[src/rtl/zion_rr_arb_dff_stage.sv]
// Round-robin arbiter that merges NUM_REQ valid/ready requesters into one
// shared registered output stage carrying data, valid and the source index.
module zion_rr_arb_dff_stage #(
    parameter int              NUM_REQ  = 4,
    parameter int              WIDTH    = 32,
    parameter logic [WIDTH-1:0] INI_DATA = '0,
    localparam int             SRC_W    = $clog2(NUM_REQ)
) (
    input  logic                     clk,
    input  logic                     rst,
    input  logic [NUM_REQ-1:0]       iVld,
    output logic [NUM_REQ-1:0]       iRdy,
    input  logic [NUM_REQ*WIDTH-1:0] iDat,
    output logic                     oVld,
    input  logic                     oRdy,
    output logic [WIDTH-1:0]         oDat,
    output logic [SRC_W-1:0]         oSrc
);

    if (NUM_REQ < 2 || NUM_REQ > 16) begin : gBadNumReq
`ifdef CHECK_ERR_EXIT
        $fatal(1, "zion_rr_arb_dff_stage: NUM_REQ must be within 2..16");
`else
        $error("zion_rr_arb_dff_stage: NUM_REQ must be within 2..16");
`endif
    end

    logic                 oVldQ, oVldD;
    logic [WIDTH-1:0]     oDatQ, oDatD;
    logic [SRC_W-1:0]     oSrcQ, oSrcD;
    logic [SRC_W-1:0]     ptrQ, ptrD;
    logic [SRC_W-1:0]     win;
    logic [SRC_W-1:0]     cand;
    logic                 found;
    logic                 ld;
    logic                 grant;
    logic [WIDTH-1:0]     datArr [NUM_REQ];

    for (genvar k = 0; k < NUM_REQ; k++) begin : gUnpack
        assign datArr[k] = iDat[k*WIDTH +: WIDTH];
    end

    assign ld    = !oVldQ || oRdy;
    assign grant = ld && found;

    // Search starts just past the last winner and wraps, so the previous
    // winner has the lowest priority in the next round.
    always_comb begin
        found = 1'b0;
        win   = '0;
        cand  = '0;
        for (int off = 1; off <= NUM_REQ; off++) begin
            cand = SRC_W'((int'(ptrQ) + off) % NUM_REQ);
            if (!found && iVld[cand]) begin
                found = 1'b1;
                win   = cand;
            end
        end
    end

    always_comb begin
        iRdy = '0;
        if (grant) begin
            iRdy[win] = 1'b1;
        end
    end

    always_comb begin
        oVldD = oVldQ;
        oDatD = oDatQ;
        oSrcD = oSrcQ;
        ptrD  = ptrQ;
        if (grant) begin
            oVldD = 1'b1;
            oDatD = datArr[win];
            oSrcD = win;
            ptrD  = win;
        end else if (oRdy) begin
            oVldD = 1'b0;
        end
    end

    // Pointer resets to the top index so requester 0 is the first winner.
    always_ff @(posedge clk or negedge rst) begin
        if (!rst) begin
            oVldQ <= 1'b0;
            oDatQ <= INI_DATA;
            oSrcQ <= '0;
            ptrQ  <= SRC_W'(NUM_REQ - 1);
        end else begin
            oVldQ <= oVldD;
            oDatQ <= oDatD;
            oSrcQ <= oSrcD;
            ptrQ  <= ptrD;
        end
    end

    assign oVld = oVldQ;
    assign oDat = oDatQ;
    assign oSrc = oSrcQ;

endmodule

[config.mk]
export PLATFORM = ihp-sg13g2
export DESIGN_NAME = zion_rr_arb_dff_stage
export DESIGN_NICKNAME = d
export VERILOG_FILES = /design/src/rtl/zion_rr_arb_dff_stage.sv
export SDC_FILE = /design/constraint.sdc
export NUM_CORES = 1
export LEC_CHECK = 0
export BUFFER_PORTS_ARGS = -buffer_cell sg13g2_buf_1
export CAP_MARGIN = 20
export CORE_ASPECT_RATIO = 2
export CORE_MARGIN = 20
export CORE_UTILIZATION = 46
export CTS_CLUSTER_SIZE = 7
export DETAILED_ROUTE_END_ITERATION = 12
export PLACE_DENSITY = 0.87
export SETUP_SLACK_MARGIN = 0.15
export SLEW_MARGIN = 20
export SYNTH_ARGS = -nofsm -noshare
export SYNTH_HDL_FRONTEND = slang
export SYNTH_SLANG_ARGS = --single-unit
export TNS_END_PERCENT = 20
[constraint.sdc]
create_clock -name clk -period 3.2 [get_ports clk]
set_input_delay 0.8 -clock clk [delete_from_list [all_inputs] [get_ports clk]]
set_output_delay 0.8 -clock clk [all_outputs]
set_load 0.01 [all_outputs]
[ihp-sg13g2_excerpts/config.mk]
# Some lines of ihp-sg13g2/config.mk
# A value set with ?= is a default, which the design's own settings replace.
export DONT_USE_CELLS += \
sg13g2_lgcp_1 \
sg13g2_sighold \
sg13g2_slgcp_1 \
sg13g2_dfrbp_2
export IO_PLACER_V ?= Metal2
export IO_PLACER_H ?= Metal3
export MIN_ROUTING_LAYER    ?= Metal2
export MAX_ROUTING_LAYER    ?= Metal5
[ihp-sg13g2_excerpts/tech.lef]
# Some lines of ihp-sg13g2/lef/sg13g2_tech.lef
LAYER Metal2
  TYPE ROUTING ;
  DIRECTION VERTICAL ;
  PITCH 0.48 ;
  WIDTH 0.20 ;
END Metal2
LAYER Metal3
  TYPE ROUTING ;
  DIRECTION HORIZONTAL ;
  PITCH 0.42 ;
  WIDTH 0.20 ;
END Metal3
LAYER Metal4
  TYPE ROUTING ;
  DIRECTION VERTICAL ;
  PITCH 0.48 ;
  WIDTH 0.20 ;
END Metal4
LAYER Metal5
  TYPE ROUTING ;
  DIRECTION HORIZONTAL ;
  PITCH 0.42 ;
  WIDTH 0.20 ;
END Metal5
# Some lines of ihp-sg13g2/lef/sg13g2_stdcell.lef
SITE CoreSite
  CLASS CORE ;
  SIZE 0.48 BY 3.78 ;
END CoreSite
[ihp-sg13g2_excerpts/setRC.tcl]
# Some lines of ihp-sg13g2/setRC.tcl
# kohm/um and pF/um, for estimates until the routed wires are extracted.
set_layer_rc -layer Metal2 -resistance 2.53519E-03 -capacitance 1.69121E-04
set_layer_rc -layer Metal3 -resistance 1.54329E-03 -capacitance 1.82832E-04
set_layer_rc -layer Metal4 -resistance 6.31424E-04 -capacitance 1.66454E-04
set_layer_rc -layer Metal5 -resistance 6.84051E-04 -capacitance 8.57431E-05
set_wire_rc -signal -resistance 2.07259E-03 -capacitance 1.73072E-04
set_wire_rc -clock -resistance 2.48603E-03 -capacitance 1.44812E-04
[ihp-sg13g2_excerpts/cells.lib]
/* An excerpt, not the whole library; the values are those that the flow read. Cells: for some kinds
   of gate, the type with the most total area after synthesis of run 1. Some cells of the worst
   setup path after synthesis of run 1 are included. Delay tables are given for some arcs of that
   path, cut to the rows and columns near its slews and loads. Where several tables fit an arc's
   edges, the slowest sets its delay; tables that set no delay on this path are left out. The other
   tables are samples, cut to their first index points. Everything else is left out. */
/* ihp-sg13g2/lib/sg13g2_stdcell_typ_1p20V_25C.lib */
library (sg13g2_stdcell_typ_1p20V_25C) {
  delay_model : table_lookup;
  capacitive_load_unit (1,pf);
  leakage_power_unit : "1pW";
  time_unit : "1ns";
  voltage_unit : "1V";
  nom_temperature : 25;
  nom_voltage : 1.2;
  operating_conditions (sg13g2_stdcell_typ_1p20V_25C) {
    process : 1;
    temperature : 25;
    voltage : 1.2;
  }
  power_lut_template (POWER_7x7ds1) {
    variable_1 : input_transition_time;
    variable_2 : total_output_net_capacitance;
  }
  lu_table_template (TIMING_DELAY_7x7ds1) {
    variable_1 : input_net_transition;
    variable_2 : total_output_net_capacitance;
  }
  power_lut_template (passive_POWER_7x1ds1) {
    variable_1 : input_transition_time;
  }
  cell (sg13g2_a221oi_1) {
    area : 14.5152;
    pin (Y) {
      direction : "output";
      function : "!((A1*A2)+(B1*B2)+C1)";
      timing () {
        related_pin : "B1";
        timing_sense : negative_unate;
        timing_type : combinational;
        when : "(A1 * !A2 * B2 * !C1)";
        cell_rise (TIMING_DELAY_7x7ds1) {
          index_1 ("0.0186, 0.0966");
          index_2 ("0.001, 0.0234");
          values ( \
            "0.0954356, 0.296232", \
            "0.122105, 0.32595" \
          );
        }
      }
    }
    pin (A1) {
      direction : "input";
      capacitance : 0.00296655;
      rise_capacitance : 0.00294125;
      fall_capacitance : 0.00299185;
    }
    pin (A2) {
      direction : "input";
      capacitance : 0.00300247;
      rise_capacitance : 0.00305076;
      fall_capacitance : 0.00295419;
    }
    pin (B1) {
      direction : "input";
      capacitance : 0.00292453;
      rise_capacitance : 0.00291621;
      fall_capacitance : 0.00293285;
    }
    pin (B2) {
      direction : "input";
      capacitance : 0.00302059;
      rise_capacitance : 0.00308525;
      fall_capacitance : 0.00295594;
    }
    pin (C1) {
      direction : "input";
      capacitance : 0.0028559;
      rise_capacitance : 0.00293337;
      fall_capacitance : 0.00277843;
    }
  }
  cell (sg13g2_a22oi_1) {
    area : 10.8486;
    cell_leakage_power : 138.865;
    pin (Y) {
      direction : "output";
      function : "!((A1*A2)+(B1*B2))";
      internal_power () {
        related_pin : "B2";
        rise_power (POWER_7x7ds1) {
          index_1 ("0.0186, 0.0966, 0.174");
          index_2 ("0.001, 0.0234");
          values ( \
            "0.00281697, 0.00308297", \
            "0.0025287, 0.00283682", \
            "0.00258575, 0.00281569" \
          );
        }
      }
    }
    pin (A1) {
      direction : "input";
      capacitance : 0.00310361;
      rise_capacitance : 0.00308057;
      fall_capacitance : 0.00312665;
    }
    pin (A2) {
      direction : "input";
      capacitance : 0.00309569;
      rise_capacitance : 0.00314706;
      fall_capacitance : 0.00304433;
    }
    pin (B1) {
      direction : "input";
      capacitance : 0.00303787;
      rise_capacitance : 0.00317505;
      fall_capacitance : 0.0029007;
    }
    pin (B2) {
      direction : "input";
      capacitance : 0.00301539;
      rise_capacitance : 0.00307879;
      fall_capacitance : 0.002952;
    }
  }
  cell (sg13g2_buf_16) {
    area : 45.36;
    pin (X) {
      direction : "output";
      function : "A";
      timing () {
        related_pin : "A";
        timing_sense : positive_unate;
        timing_type : combinational;
        cell_rise (TIMING_DELAY_7x7ds1) {
          index_1 ("0.0186, 0.0966, 0.174");
          index_2 ("0.001, 0.3744");
          values ( \
            "0.0559696, 0.129942", \
            "0.09361, 0.168776", \
            "0.118026, 0.195208" \
          );
        }
      }
    }
    pin (A) {
      direction : "input";
      capacitance : 0.0170499;
      rise_capacitance : 0.0173358;
      fall_capacitance : 0.016764;
    }
  }
  cell (sg13g2_buf_8) {
    area : 23.5872;
    pin (X) {
      direction : "output";
      function : "A";
      timing () {
        related_pin : "A";
        timing_sense : positive_unate;
        timing_type : combinational;
        cell_rise (TIMING_DELAY_7x7ds1) {
          index_1 ("0.174, 0.3294");
          index_2 ("0.001, 0.1872");
          values ( \
            "0.118276, 0.194256", \
            "0.153844, 0.234287" \
          );
        }
        cell_fall (TIMING_DELAY_7x7ds1) {
          index_1 ("0.0186, 0.0966");
          index_2 ("0.001, 0.1872, 0.312");
          values ( \
            "0.0630408, 0.128584, 0.164302", \
            "0.100198, 0.166951, 0.202729" \
          );
        }
      }
    }
    pin (A) {
      direction : "input";
      capacitance : 0.00856578;
      rise_capacitance : 0.00870885;
      fall_capacitance : 0.00842272;
    }
  }
  cell (sg13g2_dfrbpq_1) {
    area : 48.9888;
    cell_leakage_power : 510.516;
    pin (Q) {
      direction : "output";
      function : "IQ";
    }
    pin (CLK) {
      direction : "input";
      capacitance : 0.00276968;
      rise_capacitance : 0.00296935;
      fall_capacitance : 0.00253673;
      internal_power () {
        rise_power (passive_POWER_7x1ds1) {
          index_1 ("0.0186, 0.0966, 0.174");
          values ( \
            "0.0110468, 0.0106605, 0.0106869" \
          );
        }
      }
    }
    pin (D) {
      direction : "input";
      capacitance : 0.00141962;
      rise_capacitance : 0.00140953;
      fall_capacitance : 0.00142972;
    }
    pin (RESET_B) {
      direction : "input";
      capacitance : 0.00508666;
      rise_capacitance : 0.00509659;
      fall_capacitance : 0.00507838;
    }
    ff (IQ,IQN) {
      clear : "RESET_B'";
      clocked_on : "CLK";
      next_state : "D";
    }
  }
  cell (sg13g2_mux2_1) {
    area : 18.144;
    cell_leakage_power : 246.339;
    pin (X) {
      direction : "output";
      function : "(!S*A0)+(S*A1)";
    }
    pin (A0) {
      direction : "input";
      capacitance : 0.00278055;
      rise_capacitance : 0.00282301;
      fall_capacitance : 0.00273808;
    }
    pin (A1) {
      direction : "input";
      capacitance : 0.00288461;
      rise_capacitance : 0.0029269;
      fall_capacitance : 0.00284232;
    }
    pin (S) {
      direction : "input";
      capacitance : 0.00505031;
      rise_capacitance : 0.00509659;
      fall_capacitance : 0.00500403;
    }
  }
  cell (sg13g2_nand2_1) {
    area : 7.2576;
    pin (Y) {
      direction : "output";
      function : "!(A*B)";
      timing () {
        related_pin : "B";
        timing_sense : negative_unate;
        timing_type : combinational;
        cell_fall (TIMING_DELAY_7x7ds1) {
          index_1 ("0.0186, 0.0966");
          index_2 ("0.001, 0.0234, 0.039");
          values ( \
            "0.0350609, 0.128175, 0.191859", \
            "0.0596944, 0.16506, 0.229528" \
          );
        }
      }
    }
    pin (A) {
      direction : "input";
      capacitance : 0.00288593;
      rise_capacitance : 0.00292764;
      fall_capacitance : 0.00284422;
    }
    pin (B) {
      direction : "input";
      capacitance : 0.00297812;
      rise_capacitance : 0.00309603;
      fall_capacitance : 0.0028602;
    }
  }
  cell (sg13g2_nor2_1) {
    area : 7.2576;
    pin (Y) {
      direction : "output";
      function : "!(A+B)";
      timing () {
        related_pin : "B";
        timing_sense : negative_unate;
        timing_type : combinational;
        cell_rise (TIMING_DELAY_7x7ds1) {
          index_1 ("0.0966, 0.174");
          index_2 ("0.001, 0.0234, 0.039");
          values ( \
            "0.0583183, 0.203188, 0.293381", \
            "0.0706742, 0.236449, 0.327929" \
          );
        }
      }
    }
    pin (A) {
      direction : "input";
      capacitance : 0.00304068;
      rise_capacitance : 0.00301218;
      fall_capacitance : 0.00306918;
    }
    pin (B) {
      direction : "input";
      capacitance : 0.00291906;
      rise_capacitance : 0.00299277;
      fall_capacitance : 0.00284534;
    }
  }
  cell (sg13g2_or2_1) {
    area : 9.072;
    pin (X) {
      direction : "output";
      function : "(A+B)";
      timing () {
        related_pin : "A";
        timing_sense : positive_unate;
        timing_type : combinational;
        cell_fall (TIMING_DELAY_7x7ds1) {
          index_1 ("0.0186, 0.0966");
          index_2 ("0.001, 0.0234, 0.039");
          values ( \
            "0.0927283, 0.157376, 0.193404", \
            "0.122088, 0.187558, 0.223618" \
          );
        }
      }
    }
    pin (A) {
      direction : "input";
      capacitance : 0.00246875;
      rise_capacitance : 0.0024593;
      fall_capacitance : 0.00247819;
    }
    pin (B) {
      direction : "input";
      capacitance : 0.00229712;
      rise_capacitance : 0.00234896;
      fall_capacitance : 0.00224527;
    }
  }
}
Word-level counts from Yosys, hierarchy flattened

Cells that the tools add are included.

$add $sub $neg: 4
Order comparisons: 7
Mux-type cells: 24
Bitwise operators: 1
Reductions and logical operators: 11

Operator list:

| cell                                                | number |
|---|---|
| binary-select mux 32 bit (select 2 bit)             | 1 |
| 2-to-1 mux 32 bit                                   | 2 |
| < comparator 2 x 3 -> 1 bit, second input constant  | 5 |
| 2-to-1 mux 1 bit                                    | 11 |
| binary-select mux 1 bit (select 2 bit)              | 4 |
| 2-to-1 mux 2 bit                                    | 4 |
| logical AND 1 bit                                   | 5 |
| adder 2 x 1 -> 2 bit, second input constant         | 2 |
| adder 2 bit, second input constant                  | 2 |
| logical NOT 1 bit                                   | 4 |
| 2-to-1 mux 4 bit                                    | 1 |
| >= comparator 3 bit, second input constant          | 1 |
| NOT 2 -> 3 bit                                      | 1 |
| demux 1 bit (select 2 bit)                          | 1 |
| >= comparator 2 x 1 -> 1 bit, second input constant | 1 |
| nonzero test 2 bit                                  | 1 |
| logical OR 1 bit                                    | 1 |

Register bits after elaboration: 37
Bits of input ports: 135
Output and inout bits: 39

Depth between registers and ports, before layout

Gate-level depths: netlist of run 1.

Depth in word-level cells: 18
Depth in mapped cells: 8
Mapped depth without buffers: 5

Worst setup path after synthesis of run 1

OpenSTA, ideal clock, no wires.

Kind: in2out
Start point: input iVld[1]
End point: output iRdy[2]
Arrival time: 1576 ps
Path slack: 824 ps
Stages: 7
Path buffers: 3
Path through: buf_8 > or2_1 > a221oi_1 > buf_8 > buf_16 > nand2_1 > nor2_1

Longest elaborated chain between the ends: 17
Elaborated cells between the ends (all ways): 29
Those cells by class: 2 x order compare; 19 x mux; 8 x reduce/logical

Ends and longest elaborated chain:

| element                                                                                           | RTL line | RTL |
|---|---|---|
| start: declaration                                                                                | 11       | `input logic [NUM_REQ-1:0] iVld,` |
| binary-select mux 1 bit (select 2 bit)                                                            | 54       | `if (!found && iVld[cand]) begin` |
| 2-to-1 mux 1 bit (not written as such)                                                            | 54       |  |
| 2-to-1 mux 1 bit                                                                                  | 54       |  |
| logical NOT 1 bit                                                                                 | 54       |  |
| logical AND 1 bit                                                                                 | 54       |  |
| 2-to-1 mux 1 bit                                                                                  | 54       |  |
| logical NOT 1 bit                                                                                 | 54       |  |
| logical AND 1 bit                                                                                 | 54       |  |
| 2-to-1 mux 1 bit                                                                                  | 54       |  |
| logical NOT 1 bit                                                                                 | 54       |  |
| logical AND 1 bit                                                                                 | 54       |  |
| 2-to-1 mux 2 bit                                                                                  | 54       |  |
| < comparator 2 x 3 -> 1 bit (not written as such) or >= comparator 2 x 1 -> 1 bit (tied branches) | 64       | `iRdy[win] = 1'b1;` |
| logical AND 1 bit (not written as such)                                                           | 64       |  |
| 2-to-1 mux 1 bit (not written as such)                                                            | 64       |  |
| demux 1 bit (select 2 bit)                                                                        | 64       |  |
| 2-to-1 mux 4 bit (*)                                                                              | 63       | `if (grant) begin` |
| end: declaration                                                                                  | 12       | `output logic [NUM_REQ-1:0] iRdy,` |

Mark *: on every way between the ends. The rest lies on a longest branch, timed or not. The select of a mux whose other input is x is not followed.

Worst setup path after layout of run 1

Start point: input iVld[3]
End point: output iRdy[1]

The elaborated chain is that of the path after synthesis.

The excerpt's cells in the synthesized netlist of run 1

Instances and area:

| cell             | number | total area (sq um) |
|---|---|---|
| dfrbpq_1         | 37     | 1812.6 |
| a22oi_1          | 53     | 575.0 |
| mux2_1           | 26     | 471.7 |
| buf_8            | 14     | 330.2 |
| a221oi_1         | 15     | 217.7 |
| buf_16           | 3      | 136.1 |
| nand2_1          | 18     | 130.6 |
| nor2_1           | 6      | 43.5 |
| or2_1            | 1      | 9.1 |
| other types (15) | 100    | 860.0 |
| all cells        | 273    | 4586.6 |

Cell delays on the worst setup path before layout of run 1

OpenSTA, ideal clock, no wires.

Kind: in2out
Arrival at the input port: 0.8000 ns

Arc by arc:

| cell     | arc     | transitions  | slew at the input (ns) | fanout | load capacitance (pF) | arc delay (ns) |
|---|---|---|---|---|---|---|
| buf_8    | A to X  | fall to fall | 0.0000                 | 9      | 0.0248                | 0.0625 |
| or2_1    | A to X  | fall to fall | 0.0243                 | 2      | 0.0059                | 0.1090 |
| a221oi_1 | B1 to Y | fall to rise | 0.0363                 | 1      | 0.0087                | 0.1708 |
| buf_8    | A to X  | rise to rise | 0.1777                 | 7      | 0.0724                | 0.1483 |
| buf_16   | A to X  | rise to rise | 0.0546                 | 10     | 0.0468                | 0.0825 |
| nand2_1  | B to Y  | rise to fall | 0.0272                 | 4      | 0.0119                | 0.0838 |
| nor2_1   | B to Y  | fall to rise | 0.1070                 | 1      | 0.0100                | 0.1193 |

Arrival time: 1.5763 ns
Data required time: 2.4000 ns
Path slack: 0.8237 ns

==> results.sh, run 1 <==
export IMPL_synth_fp_nets=408
export IMPL_setup_tns_ns=0
export IMPL_gp_congestion=0.601
export IMPL_cts_root_buf="buf_4"
export IMPL_cts_clk_slew_worst_paths_ns=0.04
export IMPL_avgRoutedWirePerCell_microns=29.2
export IMPL_drive_gt1_frac=0.0386
export IMPL_clk_latency_ns=0.22
export IMPL_r2r_end="oDat[1]$_DFFE_PN0P_"
export IMPL_fmaxAchievable_mhz=377
export IMPL_cts_resized=0
export IMPL_dp_hpwl_mm=11.8
export IMPL_cpMostUsedCell="buf_1"
export IMPL_ys_types=24
export IMPL_cts_buffers=9
export IMPL_drcViolationCount=0
export IMPL_final_area_sq_mm=0.00568
export IMPL_io_pins=174
export IMPL_cp_endpoint="iRdy[1]"
export IMPL_min_path_cells=2
export IMPL_tightest_slew_ns=0.445
export IMPL_place_area_sq_mm=0.00553
export IMPL_viasPerCell=6.01
export IMPL_utilization=0.596
export IMPL_synth_area_leaders="dfrbpq_1, a22oi_1, mux2_1"
export IMPL_cp_required_ns=2.40
export IMPL_cts_path_max_buffers=2
export IMPL_syn_to_final_growth_pct=23.8
export IMPL_start_util=0.481
export IMPL_worstRegToRegCells=9
export IMPL_cp_cell_sequence="buf_1 -> buf_1 -> nor2_1 -> o21ai_1 -> a21oi_1 -> and2_1 -> buf_1"
export IMPL_seq_area_frac_synth=0.395
export IMPL_cellPowerDensity_mw_per_mm2=255
export IMPL_post_place_cells=454
export IMPL_n_antenna_cell=0
export IMPL_endpoint_kind="output port"
export IMPL_fp_row_count=36
export IMPL_netlist_area_sq_mm=0.00459
export IMPL_cp_startpoint="iVld[3]"
export IMPL_synth_top_cell_area_share=0.395
export IMPL_min_delay_path_class="flip-flop to flip-flop"
export IMPL_rsz0062_at_grt="false"
export IMPL_layout_min_cycle_time_ns=2.65
export IMPL_slew_headroom=0.823
export IMPL_multi_input_area_sq_mm=0.00202
export IMPL_critPathKind="primary input to output port"
export IMPL_fin_nets=600
export IMPL_setup_viol=0
export IMPL_synthTopCellsByCount="a22oi_1, inv_1, dfrbpq_1, mux2_1, a21oi_1"
export IMPL_antenna_found_initial=0
export IMPL_portBuffers=173
export IMPL_status="finished clean"
export IMPL_postCtsSetupRepairBufs=0
export IMPL_stdcell_count=466
export IMPL_yosys_area_top_type="dfrbpq_1"
export IMPL_cp_slowest_cell="a21oi_1"
export IMPL_tritoncts="built"
export IMPL_grt_pass1_vias=2762
export IMPL_syn_avg_cell_area_sq_um=16.8
export IMPL_grt_max_degree=9
export IMPL_n_tap_cell=0
export IMPL_htreeDepth=3
export IMPL_r2r_slack_ns=1.37
export IMPL_routed_wl_mm=13.6
export IMPL_ant_nets=0
export IMPL_grt_overflow=0
export IMPL_core_area_sq_mm=0.00954
export IMPL_synth_seq_cells=37
export IMPL_grt_pass1_wl_mm=19.8
export IMPL_vias=2801
export IMPL_drv_fanout=0
export IMPL_register_area_sq_mm=0.00181
export IMPL_maxCapViolations=0
export IMPL_nFillCells=544
export IMPL_cp_start_kind="primary input"
export IMPL_ys_warn_count=1
export IMPL_yosysMostFrequentCell="a22oi_1"
export IMPL_drt_iter0_markers=210
export IMPL_syn_inst=273
export IMPL_leakage_uw=0.266
export IMPL_finClkSkew_ns=0.00405
export IMPL_critical_path_max_fanout=8
export IMPL_dieArea_sq_mm=0.0201
export IMPL_report_final_slew_viol_count=0
export IMPL_grt_usage=0.0931
export IMPL_die_h_microns=181
export IMPL_critPathMaxStageDelay_ns=0.29
export IMPL_ir_drop_uv=1930
export IMPL_dr_pass1_iters=4
export IMPL_cts_hold_buf=0
export IMPL_synth_flop_cell="dfrbpq_1"
export IMPL_die_w_microns=111
export IMPL_rr_startpoint="ptrQ[0]$_DFFE_PN1P_"
export IMPL_cts_sinks=37
export IMPL_cp_data_arrival_time_ns=1.85
export IMPL_hold_viol=0
export IMPL_post_route_period_util=0.829
-- cells in the final DEF (no fill, tap or decap), drive strengths merged --
| cell | instances |
|---|---|
| dfrbpq | 37 |
| nor2b | 3 |
| nor3 | 4 |
| or2 | 1 |
| nand2b | 4 |
| a22oi | 53 |
| a221oi | 15 |
| mux2 | 32 |
| nand2 | 20 |
| a21oi | 24 |
| and2 | 2 |
| inv | 42 |
| nor2 | 6 |
| nand3 | 2 |
| o21ai | 5 |
| buf | 214 |
| a21o | 2 |
-- power by group --
part	switching (uW)	internal, uW	total [uW]
Sequential	33.0	752	785
Combinational	256	199	456
Clock	100	106	206
Total	390	1060	1450
-- layout make-up --
type,count,share of cell area
timing repair buffer,205,0.262
sequential,37,0.319
multi-input combinational,173,0.356
inverter,39,0.0374
clock inverter,3,0.00287
clock buffer,9,0.0230
-- cells by family after synthesis --
kind of cell / count (synthesis) / share of synthesized area
compound gates: 99 / 0.237
flops: 37 / 0.395
buf+inv: 63 / 0.165
mux: 32 / 0.129
simple gates: 42 / 0.0744
-- worst max-delay path, delay by kind of cell --
kind	cells	cell delay, ns
buffers and inverters	3	0.29
AOI/OAI and AO/OA	2	0.40
and+or+nand+nor	2	0.35
-- worst min-delay path by stage --
| stage | from | end | slack, ns |
|---|---|---|---|
| 6_report | ptrQ[0]$_DFFE_PN1P_ | ptrQ[0]$_DFFE_PN1P_ | 0.30 |
| 5_1_grt | oDat[4]$_DFFE_PN0P_ | oDat[4]$_DFFE_PN0P_ | 0.31 |
| 4_1_cts | ptrQ[0]$_DFFE_PN1P_ | ptrQ[0]$_DFFE_PN1P_ | 0.29 |
| 3_5_place_dp | ptrQ[0]$_DFFE_PN1P_ | ptrQ[0]$_DFFE_PN1P_ | 0.28 |
| 3_3_place_gp | ptrQ[0]$_DFFE_PN1P_ | ptrQ[0]$_DFFE_PN1P_ | 0.27 |
| 2_1_floorplan | oDat[11]$_DFFE_PN0P_ | oDat[11]$_DFFE_PN0P_ | 0.30 |
-- registers in the layout (all words and copies together), names as in the netlist --
| name | flops |
|---|---|
| oVld | 1 |
| oSrc | 2 |
| oDat | 32 |
| ptrQ | 2 |
-- metal layers --
metal | vias up | share of wire | global-route usage | wire, microns
Metal5 | - | 0 | 0 | 0
Metal3 | 124 | 0.36 | 0.113 | 4870
Metal1 | 1410 | - | - | -
Metal2 | 1267 | 0.58 | 0.276 | 7930
Metal4 | 0 | 0.059 | 0.00473 | 804
-- per-stage QoR --
stage | hold slack, ns | total power, uW | setup slack, ns
2_1_floorplan | 0.299 | 1140 | 0.824
3_3_place_gp | 0.270 | 1230 | 0.633
3_5_place_dp | 0.279 | 1250 | 0.566
4_1_cts | 0.290 | 1460 | 0.554
5_1_grt | 0.312 | 1530 | 0.446
6_report | 0.296 | 1450 | 0.546
(Power assumes the default switching activity.)
==> run 2, diff against run 1 <==
- CORE_UTILIZATION: 46 -> 41
- PLACE_DENSITY: 0.87 -> 0.82
- clock period: 3.2 -> 2.1 ns (I/O delays scaled with it)
==> results.sh, run 2 (synthesis gave the netlist of run 1 again) <==
export IMPL_status="finished clean"
export IMPL_min_delay_path_class="flip-flop to flip-flop"
export IMPL_portBuffers=173
export IMPL_n_tap_cell=0
export IMPL_post_route_period_util=0.902
export IMPL_viasPerCell=5.90
export IMPL_hold_viol=0
export IMPL_multi_input_area_sq_mm=0.00202
export IMPL_core_area_sq_mm=0.0107
export IMPL_dp_hpwl_mm=12.2
export IMPL_final_common_cell="buf_1"
export IMPL_report_final_slew_viol_count=0
export IMPL_leakage_uw=0.333
export IMPL_drv_fanout=0
export IMPL_worstRegToRegCells=7
export IMPL_critical_path_max_fanout=7
export IMPL_endpoint_kind="output port"
export IMPL_grt_max_degree=9
export IMPL_die_h_microns=190
export IMPL_grt_pass1_wl_mm=20.2
export IMPL_dr_pass1_iters=4
export IMPL_start_util=0.429
export IMPL_grt_usage=0.0895
export IMPL_postCtsSetupRepairBufs=0
export IMPL_antenna_found_initial=0
export IMPL_drt_iter0_markers=212
export IMPL_routed_wl_mm=14.2
export IMPL_slew_headroom=0.877
export IMPL_gp_congestion=0.540
export IMPL_fmaxAchievable_mhz=528
export IMPL_n_antenna_cell=0
export IMPL_cts_hold_buf=0
export IMPL_drcViolationCount=0
export IMPL_grt_pass1_vias=2722
export IMPL_rr_startpoint="ptrQ[1]$_DFFE_PN1P_"
export IMPL_cellPowerDensity_mw_per_mm2=415
export IMPL_die_w_microns=115
export IMPL_setup_viol=0
export IMPL_clk_latency_ns=0.17
export IMPL_tritoncts="built"
export IMPL_cp_startpoint="iVld[1]"
export IMPL_cts_root_buf="buf_8"
export IMPL_io_pins=174
export IMPL_fin_ws_ns=0.207
export IMPL_finClkSkew_ns=0.00207
export IMPL_dp_slack_ns=0.223
export IMPL_most_common_layout_cells="buf_1, a22oi_1, inv_1, dfrbpq_1, mux2_1"
export IMPL_cts_clk_slew_worst_paths_ns=0.02
export IMPL_cp_endpoint="iRdy[1]"
export IMPL_cts_sinks=37
export IMPL_cp_start_kind="primary input"
export IMPL_cts_buffers=9
export IMPL_avgRoutedWirePerCell_microns=30.0
export IMPL_register_area_sq_mm=0.00181
export IMPL_vias=2797
export IMPL_largest_reg_flops=32
export IMPL_critPathKind="primary input to output port"
export IMPL_maxCapViolations=0
export IMPL_ant_nets=0
export IMPL_dieArea_sq_mm=0.0218
export IMPL_cp_data_arrival_time_ns=1.37
export IMPL_r2r_end="oDat[30]$_DFFE_PN0P_"
export IMPL_drive_gt1_frac=0.0485
export IMPL_r2r_slack_ns=0.58
export IMPL_grt_overflow=0
export IMPL_fin_nets=608
export IMPL_ir_drop_uv=6470
export IMPL_cts_path_max_buffers=2
export IMPL_syn_to_final_growth_pct=27.1
export IMPL_nFillCells=628
export IMPL_fp_row_count=38
export IMPL_htreeDepth=3
export IMPL_cp_required_ns=1.57
export IMPL_layout_min_cycle_time_ns=1.89
export IMPL_tightest_slew_ns=0.310
export IMPL_setup_tns_ns=0
export IMPL_rsz0062_at_grt="true"
==> run 2: final cells by class <==
class                      instances  share of cell area
clock buffer                       9              0.0364
timing repair buffer             213               0.266
multi-input combinational        173               0.347
inverter                          39              0.0364
clock inverter                     3             0.00280
sequential                        37               0.311
==> run 2: how the worst min path moves through the flow <==
| stage | start | to | slack (ns) | cells after the start |
|---|---|---|---|---|
| floorplan | oDat[11]$_DFFE_PN0P_ | oDat[11]$_DFFE_PN0P_ | 0.30 | 2 |
| global placement | oDat[23]$_DFFE_PN0P_ | oDat[23]$_DFFE_PN0P_ | 0.28 | 2 |
| detailed placement | oDat[18]$_DFFE_PN0P_ | oDat[18]$_DFFE_PN0P_ | 0.29 | 2 |
| CTS | oDat[19]$_DFFE_PN0P_ | oDat[19]$_DFFE_PN0P_ | 0.30 | 2 |
| global route | oDat[29]$_DFFE_PN0P_ | oDat[29]$_DFFE_PN0P_ | 0.31 | 2 |
| finish | oDat[29]$_DFFE_PN0P_ | oDat[29]$_DFFE_PN0P_ | 0.29 | 2 |
==> run 2: power by group <==
group	internal [uW]	switching [uW]
clock network	318	194
registers	1150	55.1
logic	313	388
total	1780	638
==> run 2: through the flow <==
stage | util | cell area (sq um) | hold WS, ns | std cells | total power (uW)
6_report | 0.546 | 5830 | 0.293 | 474 | 2420
2_1_floorplan | - | 4590 | 0.299 | 273 | 1740
5_1_grt | 0.546 | 5830 | 0.306 | 474 | 2540
3_3_place_gp | 0.524 | 5600 | 0.283 | 462 | 1890
3_5_place_dp | 0.524 | 5600 | 0.287 | 462 | 1910
4_1_cts | 0.545 | 5830 | 0.295 | 474 | 2430
==> run 2: layer usage <==
metal | vias up | GRT usage | share of wire | routed length (microns)
Metal1 | 1419 | - | - | -
Metal2 | 1276 | 0.267 | 0.61 | 8700
Metal3 | 102 | 0.107 | 0.35 | 5030
Metal4 | 0 | 0 | 0.036 | 507
Metal5 | - | 0 | 0 | 0
==> run 2: timing repair <==
action                                  in CTS  in global routing
gates resized for setup                      0                  1
endpoints found under the hold margin        0                  0
endpoints found under the setup margin       0                  2
==> run 2: critical path, cell delays in order <==
cell and delay (ns):
buf_1 0.08, buf_1 0.15, nor2_1 0.12, a22oi_1 0.15, buf_1 0.16, and2_1 0.11
buf_1 0.09
==> run 3, diff against run 2 <==
- ABC_AREA: unset -> 1
- CORE_UTILIZATION: 41 -> 43
- PLACE_DENSITY: 0.82 -> 0.83
==> results.sh, run 3 <==
export IMPL_synth_seq_cells=37
export IMPL_yosysMostFrequentCell="nand3_1"
export IMPL_syn_to_final_growth_pct=35.7
export IMPL_synth_area_leaders="dfrbpq_1, nand3_1, nor2b_1"
export IMPL_fin_nets=766
export IMPL_start_util=0.439
export IMPL_setup_viol=0
export IMPL_seq_area_frac_synth=0.355
export IMPL_vias=3605
export IMPL_endpoint_kind="output port"
export IMPL_synth_fp_nets=554
export IMPL_cp_data_arrival_time_ns=1.45
export IMPL_tritoncts="built"
export IMPL_fp_row_count=40
export IMPL_htreeDepth=3
export IMPL_cp_startpoint="iVld[2]"
export IMPL_report_final_slew_viol_count=0
export IMPL_cp_slowest_cell="nand4_1"
export IMPL_die_w_microns=117
export IMPL_slew_headroom=0.839
export IMPL_wl_metal2_mm=9.13
export IMPL_cts_buffers=9
export IMPL_fmaxAchievable_mhz=505
export IMPL_ant_nets=0
export IMPL_crit_family="simple AND/OR/NAND/NOR gates"
export IMPL_routed_wl_mm=16.6
export IMPL_io_pins=174
export IMPL_ys_warn_count=1
export IMPL_drcViolationCount=0
export IMPL_setup_tns_ns=0
export IMPL_core_area_sq_mm=0.0116
export IMPL_syn_avg_cell_area_sq_um=12.2
export IMPL_synth_flop_cell="dfrbpq_1"
export IMPL_grt_max_degree=9
export IMPL_use_metal4=0.0215
export IMPL_status="finished clean"
export IMPL_clk_latency_ns=0.17
export IMPL_drv_fanout=0
export IMPL_n_tap_cell=0
export IMPL_n_antenna_cell=0
export IMPL_worst_path_buf_inv=3
export IMPL_hold_viol=0
export IMPL_rr_startpoint="ptrQ[0]$_DFFE_PN1P_"
export IMPL_layout_min_cycle_time_ns=1.98
export IMPL_yosys_area_top_type="dfrbpq_1"
export IMPL_synth_top_cell_area_share=0.355
export IMPL_dp_hpwl_mm=14.2
export IMPL_drt_iter0_markers=212
export IMPL_grt_busiest_layer="Metal2"
export IMPL_cts_clk_slew_worst_paths_ns=0.03
export IMPL_final_common_cell="buf_1"
export IMPL_gp_congestion=0.630
export IMPL_holdCritStartpoint="oSrc[0]$_DFFE_PN0P_"
export IMPL_most_common_layout_cells="buf_1, nand3_1, nor2b_1, nor2_1, nand2_1"
export IMPL_avgRoutedWirePerCell_microns=26.3
export IMPL_drive_gt1_frac=0.0902
export IMPL_critPathMaxStageDelay_ns=0.19
export IMPL_cts_sinks=37
export IMPL_wl_metal3_mm=5.98
export IMPL_tightest_slew_ns=0.404
export IMPL_ys_types=22
export IMPL_cp_start_kind="primary input"
export IMPL_grt_pass1_vias=3403
export IMPL_grt_pass1_wl_mm=23.7
export IMPL_rsz0062_at_grt="true"
export IMPL_post_route_period_util=0.943
export IMPL_syn_inst=419
export IMPL_netlist_area_sq_mm=0.00510
export IMPL_synthTopCellsByCount="nand3_1, nor2b_1, nand2_1, nor2_1, dfrbpq_1"
export IMPL_cts_hold_buf=0
export IMPL_largest_reg_flops=32
export IMPL_maxCapViolations=0
export IMPL_min_delay_path_class="flip-flop to flip-flop"
export IMPL_antenna_found_initial=0
export IMPL_critical_path_max_fanout=4
export IMPL_gr_usage_metal3=0.121
export IMPL_cp_required_ns=1.57
export IMPL_die_h_microns=194
export IMPL_cpMostUsedCell="nand2_2"
export IMPL_finClkSkew_ns=0.00361
export IMPL_grt_overflow=0
export IMPL_dieArea_sq_mm=0.0227
export IMPL_dr_pass1_iters=4
export IMPL_critPathKind="primary input to output port"
export IMPL_cts_path_max_buffers=2
export IMPL_cp_cell_sequence="buf_8 -> nand2_2 -> nand2_2 -> nor2_2 -> nand4_1 -> nand3_1 -> buf_4 -> nand2_2 -> nor2_2 -> buf_2"
export IMPL_grt_usage=0.0979
export IMPL_portBuffers=173
export IMPL_use_metal2=0.275
export IMPL_cts_root_buf="buf_8"
export IMPL_wl_metal4_mm=1.49
export IMPL_viasPerCell=5.70
-- run 3: cell types whose count changed after synthesis, sizes merged, moves of 15 or more --
| cell | previous run | this run |
|---|---|---|
| a221oi | 15 | 0 |
| mux2 | 32 | 0 |
| a22oi | 53 | 0 |
| nand2b | 4 | 22 |
| nor2b | 3 | 75 |
| nor2 | 6 | 58 |
| nand3 | 2 | 99 |
| inv | 39 | 9 |
| nand2 | 20 | 65 |
-- run 3: worst paths after layout --
path / end / slack (ns) / cells past startpoint
worst max register to register: oDat[18]$_DFFE_PN0P_ / 0.28 / 15
min in group asynchronous: oDat[13]$_DFFE_PN0P_ / 0.59 / 1
worst min register to register: oSrc[0]$_DFFE_PN0P_ / 0.29 / 2
max in group asynchronous: oSrc[0]$_DFFE_PN0P_ / 1.02 / 3
worst min-delay path: oSrc[0]$_DFFE_PN0P_ / 0.29 / 2
worst max-delay path: iRdy[2] / 0.12 / 10
-- run 3: logic make-up after synthesis --
logic type	share of synthesized area
DFF	0.355
xor gates and xnor gates	0.00569
buffers and inverters	0.0633
and+or+nand+nor	0.539
AOI/OAI and AO/OA	0.0363
-- run 3: final cells by class --
cell class / count / area (sq um)
Multi-Input combinational cell: 345 / 3050
Sequential cell: 37 / 1810
Timing Repair Buffer: 229 / 1770
Fill cell: 688 / 4690
Clock inverter: 3 / 16.3
Inverter: 9 / 50.8
Clock buffer: 9 / 212
-- run 3: metrics by stage --
step | area (sq um) | util | cells | hold WS, ns | setup slack (ns)
2_1_floorplan | 5100 | - | 419 | 0.293 | 0.207
3_3_place_gp | 6470 | 0.557 | 616 | 0.276 | 0.102
3_5_place_dp | 6470 | 0.557 | 616 | 0.284 | 0.0311
4_1_cts | 6700 | 0.577 | 628 | 0.292 | 0.140
5_1_grt | 6920 | 0.596 | 632 | 0.314 | 0.0436
6_report | 6920 | 0.596 | 632 | 0.288 | 0.120
-- run 3: metal layers --
metal | up-vias | part of all wire
Metal1 | 1813 | -
Metal2 | 1617 | 0.55
Metal3 | 175 | 0.36
Metal4 | 0 | 0.089
Metal5 | - | 0
-- run 3: what timing repair did --
item,4_1_cts,5_1_grt
endpoints found under the setup margin,4,32
pin swaps,0,9
resized for setup,3,36
setup buffers,0,4
-- run 3: worst register-to-register path: stages, from the launching register on --
cell      delay (ns)
dfrbpq_2        0.23
inv_2           0.11
nand2_2         0.05
nand2_2         0.07
nor2_2          0.13
nand4_1         0.19
nand3_1         0.09
buf_4           0.12
nand2_2         0.06
buf_1           0.07
buf_1           0.14
buf_1           0.17
nor2b_1         0.09
nor2_1          0.04
nor2b_1         0.08
nor2b_1         0.05
Power of run 3 is left out: the tool's default activity adds up to more than one toggle a clock period on the data nets, which glitch-free logic cannot reach.
